--- src/rtl/ram_arb_pkg.sv ---
// Shared types for the RAM read/write arbiter: sequencer states and port index.
package ram_arb_pkg;

    typedef enum logic {
        INIT = 1'b0,
        ARB  = 1'b1
    } state_t;

    typedef logic port_t;

    localparam port_t PORT0 = 1'b0;
    localparam port_t PORT1 = 1'b1;

    // Under contention the port that did not win last time goes next.
    function automatic port_t rr_pick(input port_t last);
        return (last == PORT1) ? PORT0 : PORT1;
    endfunction

endpackage

--- src/rtl/rr_arb2.sv ---
// Two-request round-robin arbiter; grants are combinational, the last winner is registered.
module rr_arb2
    import ram_arb_pkg::*;
(
    input  logic clk,
    input  logic reset,
    input  logic en,
    input  logic req0,
    input  logic req1,
    output logic gnt0,
    output logic gnt1,
    output logic last
);

    port_t last_q;
    port_t pick;

    assign pick = rr_pick(last_q);
    assign last = last_q;

    always_comb begin
        gnt0 = 1'b0;
        gnt1 = 1'b0;
        if (en) begin
            if (req0 && req1) begin
                gnt0 = (pick == PORT0);
                gnt1 = (pick == PORT1);
            end else begin
                gnt0 = req0;
                gnt1 = req1;
            end
        end
    end

    // Reset to port 1 so port 0 wins the first conflict.
    always_ff @(posedge clk or posedge reset) begin
        if (reset) begin
            last_q <= PORT1;
        end else if (gnt0) begin
            last_q <= PORT0;
        end else if (gnt1) begin
            last_q <= PORT1;
        end
    end

endmodule

--- src/rtl/ram_rw_arbiter.sv ---
// Zero-fills a single-port RAM after reset/clear, then shares it between two
// requesters round-robin, returning read data with a registered valid strobe.
module ram_rw_arbiter
    import ram_arb_pkg::*;
#(
    parameter int unsigned ADDR_WIDTH = 2,
    parameter int unsigned DATA_WIDTH = 2
) (
    input  logic                  clk,
    input  logic                  reset,
    input  logic                  clr,
    input  logic                  req0,
    input  logic                  req1,
    input  logic                  we0,
    input  logic                  we1,
    input  logic [ADDR_WIDTH-1:0] addr0,
    input  logic [ADDR_WIDTH-1:0] addr1,
    input  logic [DATA_WIDTH-1:0] wdata0,
    input  logic [DATA_WIDTH-1:0] wdata1,
    output logic                  gnt0,
    output logic                  gnt1,
    output logic                  rvalid0,
    output logic                  rvalid1,
    output logic [DATA_WIDTH-1:0] rdata,
    output logic                  init_done,
    output logic                  ram_wr_en,
    output logic [ADDR_WIDTH-1:0] ram_addr,
    output logic [DATA_WIDTH-1:0] ram_wdata,
    input  logic [DATA_WIDTH-1:0] ram_rdata
);

    localparam int unsigned DEPTH = 1 << ADDR_WIDTH;
    localparam logic [ADDR_WIDTH-1:0] LAST_ADDR = ADDR_WIDTH'(DEPTH - 1);

    state_t                state;
    logic [ADDR_WIDTH-1:0] init_cnt;
    logic                  arb_en;
    logic                  last;

    assign arb_en    = (state == ARB);
    assign init_done = (state == ARB);
    assign rdata     = ram_rdata;

    rr_arb2 u_rr_arb2 (
        .clk   (clk),
        .reset (reset),
        .en    (arb_en),
        .req0  (req0),
        .req1  (req1),
        .gnt0  (gnt0),
        .gnt1  (gnt1),
        .last  (last)
    );

    // Sequencer: zero-fill walk, then arbitration; read strobes follow a granted read by one cycle.
    always_ff @(posedge clk or posedge reset) begin
        if (reset) begin
            state    <= INIT;
            init_cnt <= '0;
            rvalid0  <= 1'b0;
            rvalid1  <= 1'b0;
        end else begin
            case (state)
                INIT: begin
                    rvalid0 <= 1'b0;
                    rvalid1 <= 1'b0;
                    if (clr) begin
                        init_cnt <= '0;
                    end else if (init_cnt == LAST_ADDR) begin
                        init_cnt <= '0;
                        state    <= ARB;
                    end else begin
                        init_cnt <= init_cnt + 1'b1;
                    end
                end
                ARB: begin
                    rvalid0 <= gnt0 && !we0;
                    rvalid1 <= gnt1 && !we1;
                    if (clr) begin
                        init_cnt <= '0;
                        state    <= INIT;
                    end
                end
                default: begin
                    state    <= INIT;
                    init_cnt <= '0;
                    rvalid0  <= 1'b0;
                    rvalid1  <= 1'b0;
                end
            endcase
        end
    end

    // RAM command mux: zero-fill writes in INIT, granted port otherwise, idle read of address 0.
    always_comb begin
        ram_wr_en = 1'b0;
        ram_addr  = '0;
        ram_wdata = '0;
        if (state == INIT) begin
            ram_wr_en = 1'b1;
            ram_addr  = init_cnt;
        end else if (gnt0) begin
            ram_wr_en = we0;
            ram_addr  = addr0;
            ram_wdata = wdata0;
        end else if (gnt1) begin
            ram_wr_en = we1;
            ram_addr  = addr1;
            ram_wdata = wdata1;
        end
    end

endmodule

--- config.mk ---
export PLATFORM = ihp-sg13g2
export DESIGN_NAME = ram_rw_arbiter
export DESIGN_NICKNAME = d
export VERILOG_FILES = /design/src/rtl/ram_arb_pkg.sv /design/src/rtl/rr_arb2.sv /design/src/rtl/ram_rw_arbiter.sv
export SDC_FILE = /design/constraint.sdc
export NUM_CORES = 1
export LEC_CHECK = 0
export BUFFER_PORTS_ARGS = -buffer_cell sg13g2_buf_2
export CORE_AREA = 22 22 85 88
export CTS_CLUSTER_DIAMETER = 200
export DETAILED_ROUTE_END_ITERATION = 10
export DIE_AREA = 0 0 107 110
export PLACE_DENSITY_LB_ADDON = 0.05
export SYNTH_ARGS = -nofsm -noshare
export SYNTH_HDL_FRONTEND = slang
export SYNTH_HIERARCHICAL = 1
export SYNTH_SLANG_ARGS = --single-unit
--- constraint.sdc ---
create_clock -name clk -period 0.8 [get_ports clk]
set_clock_uncertainty 0.05 [all_clocks]
set_input_delay 0.12 -clock clk [delete_from_list [all_inputs] [get_ports clk]]
set_output_delay 0.12 -clock clk [all_outputs]
set_load 0.1 [all_outputs]
--- ihp-sg13g2_excerpts/config.mk ---
# Some lines of ihp-sg13g2/config.mk
# A value set with ?= is a default, which the design's own settings replace.
export DONT_USE_CELLS += \
sg13g2_lgcp_1 \
sg13g2_sighold \
sg13g2_slgcp_1 \
sg13g2_dfrbp_2
export MIN_ROUTING_LAYER    ?= Metal2
export MAX_ROUTING_LAYER    ?= Metal5
--- ihp-sg13g2_excerpts/tech.lef ---
# Some lines of ihp-sg13g2/lef/sg13g2_tech.lef
LAYER Metal2
  TYPE ROUTING ;
  DIRECTION VERTICAL ;
  PITCH 0.48 ;
  WIDTH 0.20 ;
END Metal2
LAYER Metal3
  TYPE ROUTING ;
  DIRECTION HORIZONTAL ;
  PITCH 0.42 ;
  WIDTH 0.20 ;
END Metal3
LAYER Metal4
  TYPE ROUTING ;
  DIRECTION VERTICAL ;
  PITCH 0.48 ;
  WIDTH 0.20 ;
END Metal4
LAYER Metal5
  TYPE ROUTING ;
  DIRECTION HORIZONTAL ;
  PITCH 0.42 ;
  WIDTH 0.20 ;
END Metal5
# Some lines of ihp-sg13g2/lef/sg13g2_stdcell.lef
SITE CoreSite
  CLASS CORE ;
  SIZE 0.48 BY 3.78 ;
END CoreSite
--- ihp-sg13g2_excerpts/setRC.tcl ---
# Some lines of ihp-sg13g2/setRC.tcl
# kohm/um and pF/um, for estimates until the routed wires are extracted.
set_layer_rc -layer Metal2 -resistance 2.53519E-03 -capacitance 1.69121E-04
set_layer_rc -layer Metal3 -resistance 1.54329E-03 -capacitance 1.82832E-04
set_layer_rc -layer Metal4 -resistance 6.31424E-04 -capacitance 1.66454E-04
set_layer_rc -layer Metal5 -resistance 6.84051E-04 -capacitance 8.57431E-05
set_wire_rc -signal -resistance 2.07259E-03 -capacitance 1.73072E-04
set_wire_rc -clock -resistance 2.48603E-03 -capacitance 1.44812E-04
--- ihp-sg13g2_excerpts/cells.lib ---
/* Parts of the Liberty data used for synthesis and timing (excerpt, values as in the source).
   Cells: for some kinds of gate, the type with the most instances after synthesis (run 1). It also
   covers part of the worst setup path after synthesis (run 1). Some of that path's arcs have their
   delay table, in full. Of an arc's conditions, only those that set its delay on the path are kept.
   The other tables are samples, cut to their first index points. Everything else is left out. */
/* ihp-sg13g2/lib/sg13g2_stdcell_typ_1p20V_25C.lib */
library (sg13g2_stdcell_typ_1p20V_25C) {
  delay_model : table_lookup;
  capacitive_load_unit (1,pf);
  leakage_power_unit : "1pW";
  time_unit : "1ns";
  voltage_unit : "1V";
  input_threshold_pct_fall : 50;
  input_threshold_pct_rise : 50;
  nom_temperature : 25;
  nom_voltage : 1.2;
  output_threshold_pct_fall : 50;
  output_threshold_pct_rise : 50;
  slew_lower_threshold_pct_fall : 20;
  slew_lower_threshold_pct_rise : 20;
  slew_upper_threshold_pct_fall : 80;
  slew_upper_threshold_pct_rise : 80;
  operating_conditions (sg13g2_stdcell_typ_1p20V_25C) {
    process : 1;
    temperature : 25;
    voltage : 1.2;
  }
  lu_table_template (TIMING_DELAY_7x7ds1) {
    variable_1 : input_net_transition;
    variable_2 : total_output_net_capacitance;
  }
  power_lut_template (passive_POWER_7x1ds1) {
    variable_1 : input_transition_time;
  }
  cell (sg13g2_a21oi_1) {
    area : 9.072;
    cell_leakage_power : 114.477;
    pin (Y) {
      direction : "output";
      function : "!((A1*A2)+B1)";
    }
    pin (A1) {
      direction : "input";
      capacitance : 0.00301392;
    }
    pin (A2) {
      direction : "input";
      capacitance : 0.00304949;
    }
    pin (B1) {
      direction : "input";
      capacitance : 0.00287829;
    }
  }
  cell (sg13g2_a22oi_1) {
    area : 10.8486;
    pin (Y) {
      direction : "output";
      function : "!((A1*A2)+(B1*B2))";
      timing () {
        related_pin : "B1";
        timing_sense : negative_unate;
        timing_type : combinational;
        when : "(A1 * !A2)";
        cell_fall (TIMING_DELAY_7x7ds1) {
          index_1 ("0.0186, 0.0966, 0.174, 0.3294, 0.6408, 1.263, 2.5074");
          index_2 ("0.001, 0.0234, 0.039, 0.0648, 0.108, 0.18, 0.3");
          values ( \
            "0.0392895, 0.132523, 0.196442, 0.30198, 0.478713, 0.772767, 1.26256", \
            "0.0650739, 0.169775, 0.234439, 0.340291, 0.517098, 0.811561, 1.30114", \
            "0.0807496, 0.201356, 0.269038, 0.376183, 0.553323, 0.847641, 1.33809", \
            "0.101953, 0.253105, 0.329126, 0.443632, 0.624518, 0.919581, 1.40981", \
            "0.129183, 0.333669, 0.427206, 0.559187, 0.756708, 1.06264, 1.55541", \
            "0.164868, 0.452975, 0.575339, 0.742205, 0.976654, 1.3183, 1.8381", \
            "0.213162, 0.613124, 0.787726, 1.0131, 1.31454, 1.73101, 2.32556" \
          );
        }
      }
    }
    pin (A1) {
      direction : "input";
      capacitance : 0.00310361;
    }
    pin (A2) {
      direction : "input";
      capacitance : 0.00309569;
    }
    pin (B1) {
      direction : "input";
      capacitance : 0.00303787;
    }
    pin (B2) {
      direction : "input";
      capacitance : 0.00301539;
    }
  }
  cell (sg13g2_dfrbpq_1) {
    area : 48.9888;
    cell_leakage_power : 510.516;
    pin (Q) {
      direction : "output";
      function : "IQ";
    }
    pin (CLK) {
      direction : "input";
      capacitance : 0.00276968;
      internal_power () {
        rise_power (passive_POWER_7x1ds1) {
          index_1 ("0.0186, 0.0966, 0.174");
          values ( \
            "0.0110468, 0.0106605, 0.0106869" \
          );
        }
      }
    }
    pin (D) {
      direction : "input";
      capacitance : 0.00141962;
    }
    pin (RESET_B) {
      direction : "input";
      capacitance : 0.00508666;
    }
    ff (IQ,IQN) {
      clear : "RESET_B'";
      clocked_on : "CLK";
      next_state : "D";
    }
  }
  cell (sg13g2_nand2_1) {
    area : 7.2576;
    pin (Y) {
      direction : "output";
      function : "!(A*B)";
      timing () {
        related_pin : "B";
        timing_sense : negative_unate;
        timing_type : combinational;
        cell_fall (TIMING_DELAY_7x7ds1) {
          index_1 ("0.0186, 0.0966, 0.174, 0.3294, 0.6408, 1.263, 2.5074");
          index_2 ("0.001, 0.0234, 0.039, 0.0648, 0.108, 0.18, 0.3");
          values ( \
            "0.0350609, 0.128175, 0.191859, 0.297118, 0.473446, 0.766725, 1.25585", \
            "0.0596944, 0.16506, 0.229528, 0.335047, 0.5114, 0.805367, 1.2942", \
            "0.0739712, 0.196359, 0.264002, 0.370969, 0.547623, 0.84148, 1.33094", \
            "0.0923331, 0.247586, 0.323694, 0.43819, 0.618674, 0.913244, 1.40263", \
            "0.116725, 0.327295, 0.421046, 0.55329, 0.750662, 1.05624, 1.54838", \
            "0.151386, 0.445147, 0.56843, 0.735453, 0.970356, 1.31214, 1.83084", \
            "0.202186, 0.606791, 0.781096, 1.00635, 1.30755, 1.72415, 2.31785" \
          );
        }
      }
    }
    pin (A) {
      direction : "input";
      capacitance : 0.00288593;
    }
    pin (B) {
      direction : "input";
      capacitance : 0.00297812;
    }
  }
  cell (sg13g2_nor2_1) {
    area : 7.2576;
    cell_leakage_power : 82.9235;
    pin (Y) {
      direction : "output";
      function : "!(A+B)";
    }
    pin (A) {
      direction : "input";
      capacitance : 0.00304068;
    }
    pin (B) {
      direction : "input";
      capacitance : 0.00291906;
    }
  }
}
[Use of the excerpt's cells after synthesis (run 1)]
Cells by type
  dfrbpq_1: number 6, area of all instances 293.9 µm²
  a21oi_1: number 6, area of all instances 54.4 µm²
  nor2_1: number 6, area of all instances 43.5 µm²
  a22oi_1: number 5, area of all instances 54.2 µm²
  nand2_1: number 4, area of all instances 29.0 µm²
  other types (9): number 15, area of all instances 136.1 µm²
  total: number 42, area of all instances 611.3 µm²

[Worst setup path after synthesis (run 1), arc by arc]
No wires, ideal clock.
Launch
  path type: reg-to-output
  launch clock arrival: 0.0000 ns
Arcs
  dfrbpq_1: pins CLK->Q, transitions rise->rise, input slew 0.0000 ns, output load 0.1196 pF, arc delay 0.4793 ns
  nand2_1: pins B->Y, transitions rise->fall, input slew 0.4888 ns, output load 0.0028 pF, arc delay 0.1196 ns
  a21oi_1: pins B1->Y, transitions fall->rise, input slew 0.0839 ns, output load 0.1058 pF, arc delay 0.6853 ns
  nor2b_2: pins B_N->Y, transitions rise->rise, input slew 0.8840 ns, output load 0.0156 pF, arc delay 0.3038 ns
  a22oi_1: pins B1->Y, transitions rise->fall, input slew 0.1757 ns, output load 0.0030 pF, arc delay 0.0918 ns
  a21oi_1: pins A2->Y, transitions fall->rise, input slew 0.1766 ns, output load 0.1000 pF, arc delay 0.6931 ns
At the end point
  arrival time: 2.3729 ns
  required time: 0.6300 ns
  slack: -1.7429 ns

==> metrics.csv, run 1 <==
stage,metric,value,unit
clock_network,clk_pin_slew,40,ps
logic_synthesis,seq_area_frac_synth,0.481,
timing,period_minus_slack,1130,ps
logic_synthesis,netlist_instances,42,
finish,fin_cells,82,
logic_synthesis,synthDistinctLibCells,14,
logic_synthesis,yosys_warnings,4,
die,die_area,11800,sq um
setup_path,startpoint,u_rr_arb2/last,
grt,grt_pass1_wl,3060,um
drt,routed-wl-metal4,2,um
timing,holdWs,43.4,ps
finish,num-fill-cells,285,
placement,gp_congestion,0.484,
drt,avgViaCountPerCell,4.65,
timing,fin_ws,-328,ps
clock_network,insertion_delay,150,ps
drt,drtAntennaViolNets,0,
setup_path,rr_endpoint,init_cnt[0],
finish,area_growth,118,%
setup_path,critPathMaxFanout,5,
timing,drv_slew,0,
timing,rsz0062_at_grt,true,
drt,dr_total_vias,381,
setup_path,crit_arrival,960,ps
grt,grt.total_usage,0.0261,
clock_network,postCtsHoldBufs,0,
setup_path,start_kind,register,
run,drv_cap,0,
setup_path,critPathRequiredTime,630,ps
finish,nets,100,
placement,dpl.hpwl,1790,um
grt,grt_pass1_vias,411,
timing,fmaxAchievable,886,MHz
die,core_area,4040,sq um
setup_path,endpoint_kind,output pin,
die,die_w,107,um
clock_network,cts_tree,built,
grt,grt_max_degree,9,
logic_synthesis,postSynthAreaPerCell,14.6,sq um
setup_path,endpoint,ram_wdata[0],
setup_path,ff2ff_path_depth,6,
logic_synthesis,netlist_area,611,sq um
drt,drt_iter0_markers,15,
run_status,violations,negative setup slack,
die,nWellTaps,0,
power,vdd_drop_max,2.31,mV
hold_path,min-delay-start,we1,
grt,grt_overflow,0,
timing,setup-violations-final,11,
setup_path,criticalPathCategory,register to output pin,
hold_path,hp-class,primary input to register,
clock_network,cts_buffers,3,
drt,wl_metal2,1350,um
clock_network,cts_root_buffer,buf_2,
logic_synthesis,syn_nets,59,
drt,dr.pass1.iters,2,
grt,antenna_found_initial,0,
drt,routed-wl-metal3,738,um
clock_network,htreeDepth,1,
clock_network,cts_buffer_depth,2,
timing,maxSlewHeadroom,0.913,
finish,drive_gt1_frac,0.537,
die,initial_core_util,0.151,
finish,antenna_cells,0,
setup_path,timing.rr.start,init_done,
logic_synthesis,synth.ff_latch_count,6,
die,rows,17,
drt,routedWlPerCell,25.5,um
power,p_leak,0.181,uW
timing,worst_pin_slew,218,ps
drt,wl,2090,um
die,dieHeight,110,um
placement,dp.cells,72,
power,pwr_density_cell,823,nW/um^2
timing,final.period_utilization,1.41,
setup_path,r2r_slack,-50,ps
drt,drc,0,
clock_network,clock_sinks,6,
timing,drv_fanout,0,
timing,finalHoldViolCount,0,
run_status,outcome,"finished, violations left",
die,io_pins,29,
placement,numPortBuffers,24,
worst min-delay path by stage:
stage / cells past startpoint / slack [ps] / endpoint
2_1_floorplan: 1 / 130 / init_done
3_3_place_gp: 0 / 200 / rdata[1]
3_5_place_dp: 2 / 200 / rvalid1
4_1_cts: 2 / 40 / rvalid1
5_1_grt: 2 / 40 / rvalid1
6_report: 2 / 40 / rvalid1
per-layer routing:
metal,share of wire,vias up,track usage
Metal1,-,224,-
Metal2,0.65,155,0.0739
Metal3,0.35,2,0.0347
Metal4,0.00096,0,0
Metal5,0,-,0
cell families after synthesis:
family | count (synthesis) | share of synthesized area
buffers and inverters | 6 | 0.0653
and+or+nand+nor | 18 | 0.252
xor gates and xnor gates | 1 | 0.0237
DFF | 6 | 0.481
AOI/OAI and AO/OA | 11 | 0.178
repair_timing:
| item | 4_1_cts | 5_1_grt |
|---|---|---|
| setup buffers | 12 | 5 |
| pin swaps | 4 | 6 |
| setup endpoints to repair | 12 | 12 |
| gates resized for setup | 12 | 0 |
| gates cloned | 0 | 0 |
| hold endpoints to repair | 0 | 0 |
registers in the layout (all words and copies together), names as in the netlist:
register,count
init_cnt,2
init_done,1
rvalid0,1
rvalid1,1
u_rr_arb2/last,1
critical path, cell delays in order, from the launching register on:
cell and delay (ps):
dfrbpq_2 210, inv_2 40, a21oi_2 70, nor2b_2 160
a22oi_1 100, nor2b_2 110, buf_16 120
power breakdown:
part / switching (uW) / internal, uW
Sequential: 28.3 / 467
Combinational: 216 / 226
Clock: 73.0 / 87.7
cell type report:
class / instances / area, sq um / area share
repair buffers: 39 / 666 / 0.499
multi-input cells: 30 / 318 / 0.238
flip-flops and latches: 6 / 298 / 0.223
clock buffers: 4 / 34.5 / 0.0259
inverters: 3 / 18.1 / 0.0136
cell usage after synthesis:
| library cell | instances | area, sq um |
|---|---|---|
| and3_1 | 1 | 12.7 |
| inv_1 | 3 | 16.3 |
| nand2_2 | 1 | 10.9 |
| nor3_1 | 1 | 9.07 |
| dfrbpq_1 | 6 | 294 |
| buf_1 | 2 | 14.5 |
| nor2_1 | 6 | 43.5 |
| nor2b_2 | 1 | 12.7 |
| nand2_1 | 4 | 29.0 |
| a21oi_1 | 6 | 54.4 |
| nor2b_1 | 4 | 36.3 |
| buf_2 | 1 | 9.07 |
| xnor2_1 | 1 | 14.5 |
| a22oi_1 | 5 | 54.2 |
through the flow:
stage	TNS [ps]	worst slack, ps	area [sq um]	utilization	power, uW
2_1_floorplan	-5370	-876	650	-	704
3_3_place_gp	-1500	-240	1180	0.291	895
3_5_place_dp	-1420	-210	1180	0.291	890
4_1_cts	-2230	-357	1330	0.329	1100
5_1_grt	-3060	-445	1330	0.330	1150
6_report	-2070	-328	1330	0.330	1100
placed cells by master (no fill, tap or decap):
cell	count
a21oi_1	2
a21oi_2	4
a22oi_1	5
and3_1	1
buf_1	13
buf_16	8
buf_2	19
buf_8	3
dfrbpq_1	4
dfrbpq_2	2
inv_1	2
inv_2	1
nand2_1	2
nand2_2	3
nor2_1	6
nor2b_1	1
nor2b_2	4
nor3_1	1
xnor2_1	1
No activity file was read; power rests on OpenSTA's default activity.
==> run 2, diff against run 1 <==
Settings changed: ABC_AREA set to 1.
==> run 2 against run 1 <==
  * The run still ends with negative setup slack unresolved
  * Count of clock-buffer cells in the layout stayed put
  * Routed wire length is 0.38% higher
  * Combinational power is 17% lower
  * Largest cell class unchanged
==> metrics.csv, run 2 <==
stage,metric,value,unit,change
setup_path,cp_slowest_stage_delay,210,ps,about the same
finish,top_register,init_cnt,,unchanged
logic_synthesis,synth-compound-area-share,0.0670,,was 0.178
logic_synthesis,synth_flop_cell,dfrbpq_1,,unchanged
drt,drtAntennaViolNets,0,,unchanged
die,die_w,107,um,unchanged
clock_network,clk_pin_slew,40,ps,about the same
logic_synthesis,yosys_warnings,4,,unchanged
timing,fin_tns_setup,-1870,ps,was -2070 ps
power,p_leak,0.175,uW,was 0.181 uW
timing,fin_ws,-314,ps,was -328 ps
drt,routed-wl-metal4,0,um,was 2 um
logic_synthesis,synth.most_common_cell,nand2_1,,
logic_synthesis,netlist_instances,54,,was 42
clock_network,cts_root_buffer,buf_2,,unchanged
die,dieHeight,110,um,unchanged
finish,layout_commonest_cell,buf_2,,unchanged
logic_synthesis,synthXorXnorAreaFrac,0,,was 0.0237
logic_synthesis,synth_comb_area_leader,simple AND/OR/NAND/NOR gates,,unchanged
timing,finalHoldViolCount,0,,unchanged
run_status,violations,negative setup slack,,unchanged
run,drv_cap,0,,unchanged
timing,worst_pin_slew,215,ps,was 218 ps
placement,dpl.hpwl,1840,um,was 1790 um
logic_synthesis,netlist.top_cell.by_area,dfrbpq_1,,unchanged
clock_network,cts_buffers,3,,unchanged
setup_path,critPathRequiredTime,630,ps,about the same
clock_network,htreeDepth,1,,unchanged
finish,area_growth,120,%,was 118%
logic_synthesis,netlist_area,677,sq um,was 611 sq um
run_status,outcome,"finished, violations left",,unchanged
logic_synthesis,synth_common_cells,"15 x nand2_1, 9 x nor2_1, 6 x dfrbpq_1",,"was 6 x a21oi_1, 6 x dfrbpq_1, 6 x nor2_1"
drt,drt_iter0_markers,10,,was 15
logic_synthesis,syn_nets,71,,was 59
drt,routedWlPerCell,21.4,um,was 25.5 um
logic_synthesis,postSynthAreaPerCell,12.5,sq um,was 14.6 sq um
setup_path,start_kind,register,,unchanged
grt,grt_max_degree,8,,was 9
hold_path,hp-class,primary input to register,,unchanged
finish,nets,116,,was 100
drt,dr_total_vias,429,,was 381
finish,antenna_cells,0,,unchanged
drt,drc,0,,unchanged
grt,antenna_found_initial,0,,unchanged
finish,final_cell_mix,"21 x buf_2, 13 x nand2_2, 13 x buf_1",,"was 19 x buf_2, 13 x buf_1, 8 x buf_16"
drt,avgViaCountPerCell,4.38,,was 4.65
finish,post-route-util,0.368,,was 0.330
grt,grt_pass1_wl,3260,um,was 3060 um
grt,grt_pass1_vias,473,,was 411
timing,maxSlewHeadroom,0.914,,was 0.913
logic_synthesis,seq_area_frac_synth,0.434,,was 0.481
clock_network,cts_tree,built,,unchanged
setup_path,cp_slowest_cell,dfrbpq_2,,unchanged
placement,numPortBuffers,24,,unchanged
die,rows,17,,unchanged
clock_network,postCtsHoldBufs,0,,unchanged
logic_synthesis,synthSimpleGateAreaFrac,0.426,,was 0.252
timing,setup-violations-final,8,,was 11
die,initial_core_util,0.167,,was 0.151
logic_synthesis,synthDistinctLibCells,13,,was 14
die,die_area,11800,sq um,unchanged
grt,grt_overflow,0,,unchanged
logic_synthesis,synthTopCellsByArea,"dfrbpq_1 43%, nand2_1 16%, nor2_1 9.7%",,"was dfrbpq_1 48%, a21oi_1 8.9%, a22oi_1 8.9%"
drt,wl_metal2,1140,um,was 1350 um
setup_path,crit_arrival,940,ps,was 960 ps
timing,drv_slew,0,,unchanged
logic_synthesis,synth.top_cell.area_share,0.434,,was 0.481
setup_path,critPathMaxFanout,4,,was 5
die,io_pins,29,,unchanged
setup_path,crit_chain,nand2_2 > a21oi_2 > buf_1 > buf_2 > nand2_2 > a21oi_2 > buf_16,,was inv_2 > a21oi_2 > nor2b_2 > a22oi_1 > nor2b_2 > buf_16
clock_network,clock_sinks,6,,unchanged
die,core_area,4040,sq um,unchanged
timing,final.period_utilization,1.39,,was 1.41
placement,gp_congestion,0.502,,was 0.484
finish,largest_reg_flops,2,,unchanged
drt,wl,2100,um,was 2090 um
drt,dr.pass1.iters,4,,was 2
setup_path,criticalPathCategory,register to output pin,,unchanged
logic_synthesis,synth.ff_latch_count,6,,unchanged
timing,drv_fanout,0,,unchanged
setup_path,endpoint_kind,output pin,,unchanged
drt,routed-wl-metal3,959,um,was 738 um
timing,period_minus_slack,1110,ps,was 1130 ps
grt,grt.total_usage,0.0270,,was 0.0261
clock_network,insertion_delay,150,ps,about the same
power,pwr_density_cell,675,nW/um^2,was 823 nW/um^2
timing,rsz0062_at_grt,true,,unchanged
power,vdd_drop_max,2.73,mV,was 2.31 mV
finish,drive_gt1_frac,0.592,,was 0.537
die,nWellTaps,0,,unchanged
clock_network,cts_buffer_depth,2,,unchanged
logic_synthesis,synthMuxAreaShare,0,,unchanged
timing,fmaxAchievable,898,MHz,was 886 MHz
## run 2: routing by layer
layer / track usage / up-vias / part of all wire
Metal5: 0 / - / 0
Metal4: 0 / 0 / 0
Metal3: 0.0417 / 0 / 0.46
Metal2: 0.0694 / 171 / 0.54
Metal1: - / 258 / -
## run 2: kinds of logic after synthesis
logic type | count (synthesis)
DFF | 6
and+or+nand+nor | 35
AOI/OAI and AO/OA | 5
buffers and inverters | 8
## run 2: timing repair
action,4_1_cts,5_1_grt
gates resized for setup,6,13
setup buffers,0,4
pin swaps,1,5
setup endpoints to repair,12,13
## run 2: worst max-delay path: cells and delay by family (launching register included)
kind / cells / cell delay, ps
compound gates: 2 / 200
flops: 1 / 210
buf+inv: 3 / 290
simple gates: 2 / 110
## run 2: cell type report
type / instances / area [sq um]
multi-input cells: 40 / 401
clock buffers: 4 / 34.5
inverters: 6 / 36.3
repair buffers: 42 / 720
flip-flops and latches: 6 / 296
fillers: 274 / 2550
## run 2: worst paths after layout
kind | from | end | slack, ps | depth (start not counted)
hold reg to reg | u_rr_arb2/last | u_rr_arb2/last | 340 | 3
max in group asynchronous | reset | init_done | 450 | 2
setup / recovery | init_done | ram_wr_en | -310 | 7
setup reg to reg | init_done | rvalid0 | 20 | 5
hold / removal | we1 | rvalid1 | 50 | 2
min in group asynchronous | reset | u_rr_arb2/last | 120 | 2
## run 2: per-stage QoR
step	instance area, sq um	total power, uW	instances	hold WS, ps	setup WS, ps
3_3_place_gp	1330	836	92	190	-138
3_5_place_dp	1330	835	92	190	-133
5_1_grt	1490	1050	98	44.4	-412
4_1_cts	1400	1000	96	44.9	-307
2_1_floorplan	720	670	54	126	-725
6_report	1490	1000	98	51.8	-314
## run 2: power by group
| part | internal (uW) | total (uW) | switching, uW |
|---|---|---|---|
| Clock | 87.7 | 160 | 71.9 |
| Sequential | 455 | 476 | 20.5 |
| Combinational | 191 | 368 | 178 |
==> run 3, diff against run 2 <==
Settings changed: CELL_PAD_IN_SITES_DETAIL_PLACEMENT set to 0, CELL_PAD_IN_SITES_GLOBAL_PLACEMENT set to 1, TNS_END_PERCENT set to 20.
==> run 3 against run 2 <==
  * The run still ends with negative setup slack unresolved
  * Sequential cell count unchanged
  * Die area is the same
  * Cell count decreased by 2.0%
  * Global-route usage fell by 0.063 points
  * Cell area is 5.0% lower
  * Worst setup slack gained 14 ps
  * Clock power about the same
  * Utilization down 1.8 points
  * Routed wire length fell by 3.7%
  * Hold slack worse by 6.3 ps
  * Highest routed layer is now Metal4
  * Via count rose by 0.23%
  * First-iteration DRC count is the same
==> metrics.csv, run 3 (synthesis gave the netlist of run 2 again) <==
stage,metric,value,unit,change
run_status,outcome,"finished, violations left",,unchanged
run_status,violations,negative setup slack,,unchanged
timing,fin_tns_setup,-1940,ps,was -1870 ps
drt,drtAntennaViolNets,0,,unchanged
finish,drive_gt1_frac,0.583,,was 0.592
placement,dp_slack,-160,ps,was -133 ps
placement,numPortBuffers,24,,unchanged
setup_path,critPathMaxFanout,7,,was 4
die,initial_core_util,0.167,,unchanged
setup_path,criticalPathCategory,register to output pin,,unchanged
finish,antenna_cells,0,,unchanged
power,vdd_drop_max,2.17,mV,was 2.73 mV
timing,maxSlewHeadroom,0.915,,was 0.914
drt,routedWlPerCell,21.1,um,was 21.4 um
finish,nets,114,,was 116
timing,rsz0062_at_grt,true,,unchanged
power,pwr_density_cell,701,nW/um^2,was 675 nW/um^2
drt,wl,2020,um,was 2100 um
finish,multiInputGateArea,401,sq um,unchanged
timing,setup-violations-final,9,,was 8
grt,grt_overflow,0,,unchanged
die,core_area,4040,sq um,unchanged
clock_network,cts_buffer_depth,2,,unchanged
clock_network,cts_buffers,3,,unchanged
setup_path,crit_arrival,930,ps,was 940 ps
grt,antenna_found_initial,0,,unchanged
power,p_leak,0.178,uW,was 0.175 uW
clock_network,clk_pin_slew,40,ps,about the same
timing,fmaxAchievable,909,MHz,was 898 MHz
grt,grt_pass1_wl,3130,um,was 3260 um
drt,avgViaCountPerCell,4.48,,was 4.38
finish,top_register,init_cnt,,unchanged
finish,largest_reg_flops,2,,unchanged
drt,drc,0,,unchanged
setup_path,cp_slowest_stage_delay,200,ps,was 210 ps
die,die_area,11800,sq um,unchanged
run,drv_cap,0,,unchanged
setup_path,worst_path_most_repeated_cell,nand2_2,,
die,die_w,107,um,unchanged
setup_path,crit_chain,nand2_2 > a21oi_2 > inv_2 > nor2b_2 > nand2_2 > nand2_2 > buf_16,,was nand2_2 > a21oi_2 > buf_1 > buf_2 > nand2_2 > a21oi_2 > buf_16
clock_network,cts_tree,built,,unchanged
drt,drt_iter0_markers,10,,unchanged
timing,final.period_utilization,1.37,,was 1.39
die,dieHeight,110,um,unchanged
setup_path,critPathTopFamily,simple AND/OR/NAND/NOR gates,,was buffers and inverters
grt,grt.total_usage,0.0264,,was 0.0270
grt,grt_max_degree,9,,was 8
timing,worst_pin_slew,214,ps,was 215 ps
grt,grt_pass1_vias,492,,was 473
die,nWellTaps,0,,unchanged
setup_path,critPathRequiredTime,630,ps,about the same
die,rows,17,,unchanged
setup_path,cp_slowest_cell,dfrbpq_2,,unchanged
die,io_pins,29,,unchanged
setup_path,path_buf_inv,2,,was 3
finish,final_cell_mix,"22 x buf_2, 13 x nand2_2, 13 x buf_1",,"was 21 x buf_2, 13 x nand2_2, 13 x buf_1"
placement,dpl.hpwl,1740,um,was 1840 um
clock_network,clock_sinks,6,,unchanged
drt,dr_total_vias,430,,was 429
timing,fin_ws,-300,ps,was -314 ps
setup_path,endpoint_kind,output pin,,unchanged
finish,seq_area,298,sq um,was 296 sq um
timing,finalHoldViolCount,0,,unchanged
drt,dr.pass1.iters,3,,was 4
clock_network,cts_root_buffer,buf_2,,unchanged
finish,num-fill-cells,273,,was 274
placement,gp_congestion,0.510,,was 0.502
setup_path,start_kind,register,,unchanged
timing,drv_fanout,0,,unchanged
timing,period_minus_slack,1100,ps,was 1110 ps
power,power,991,uW,was 1000 uW
finish,layout_commonest_cell,buf_2,,unchanged
timing,drv_slew,0,,unchanged
clock_network,insertion_delay,150,ps,about the same
clock_network,htreeDepth,1,,unchanged
finish,area_growth,109,%,was 120%
hold_path,hp-class,primary input to register,,unchanged
[run 3: worst reg2reg max path: stages (launching register included)]
cell and delay [ps]:
dfrbpq_2 200, buf_2 140, inv_1 80, buf_1 90
nand3_1 40, nand2_1 50, nor2_1 50
[run 3: per-stage QoR]
stage / util / hold WS, ps / instance area, sq um / instances
final: 0.350 / 45.5 / 1410 / 96
after CTS: 0.348 / 50.8 / 1410 / 96
after global placement: 0.326 / 190 / 1320 / 90
after global routing: 0.350 / 36.4 / 1410 / 96
after detailed placement: 0.326 / 190 / 1320 / 90
after floorplan: - / 126 / 720 / 54
[run 3: cell type report]
type / instances / share of cell area
inverter: 6 / 0.0244
sequential: 6 / 0.211
clock buffer: 4 / 0.0244
timing repair buffer: 40 / 0.457
multi-input combinational: 40 / 0.284
[run 3: worst paths after layout]
| check | to | depth (start not counted) | slack (ps) | from |
|---|---|---|---|---|
| hold reg to reg | init_cnt[1] | 2 | 280 | init_cnt[1] |
| hold / removal | rvalid0 | 2 | 50 | we0 |
| setup / recovery | ram_addr[0] | 7 | -300 | init_done |
| setup reg to reg | init_cnt[1] | 6 | -10 | init_done |
| min in group asynchronous | u_rr_arb2/last | 2 | 120 | reset |
| max in group asynchronous | rvalid1 | 2 | 440 | reset |
[run 3: report_power, final]
part,internal (uW),switching [uW]
Combinational,179,172
Clock,87.6,68.9
Sequential,460,22.6
Total,727,264
[run 3: what timing repair did]
action                                  CTS  global route
pin swaps                                 3             1
gates resized for setup                  10             2
gates cloned                              0             0
setup buffers                             2             0
hold buffers                              0             0
endpoints found under the setup margin   11            11
[run 3: metal layers]
metal,global-route usage,wire length [um],share of wire,vias up
Metal1,-,-,-,254
Metal2,0.0564,925,0.46,172
Metal3,0.0497,1090,0.54,4
Metal4,0,6,0.0030,0
Metal5,0,0,0,-
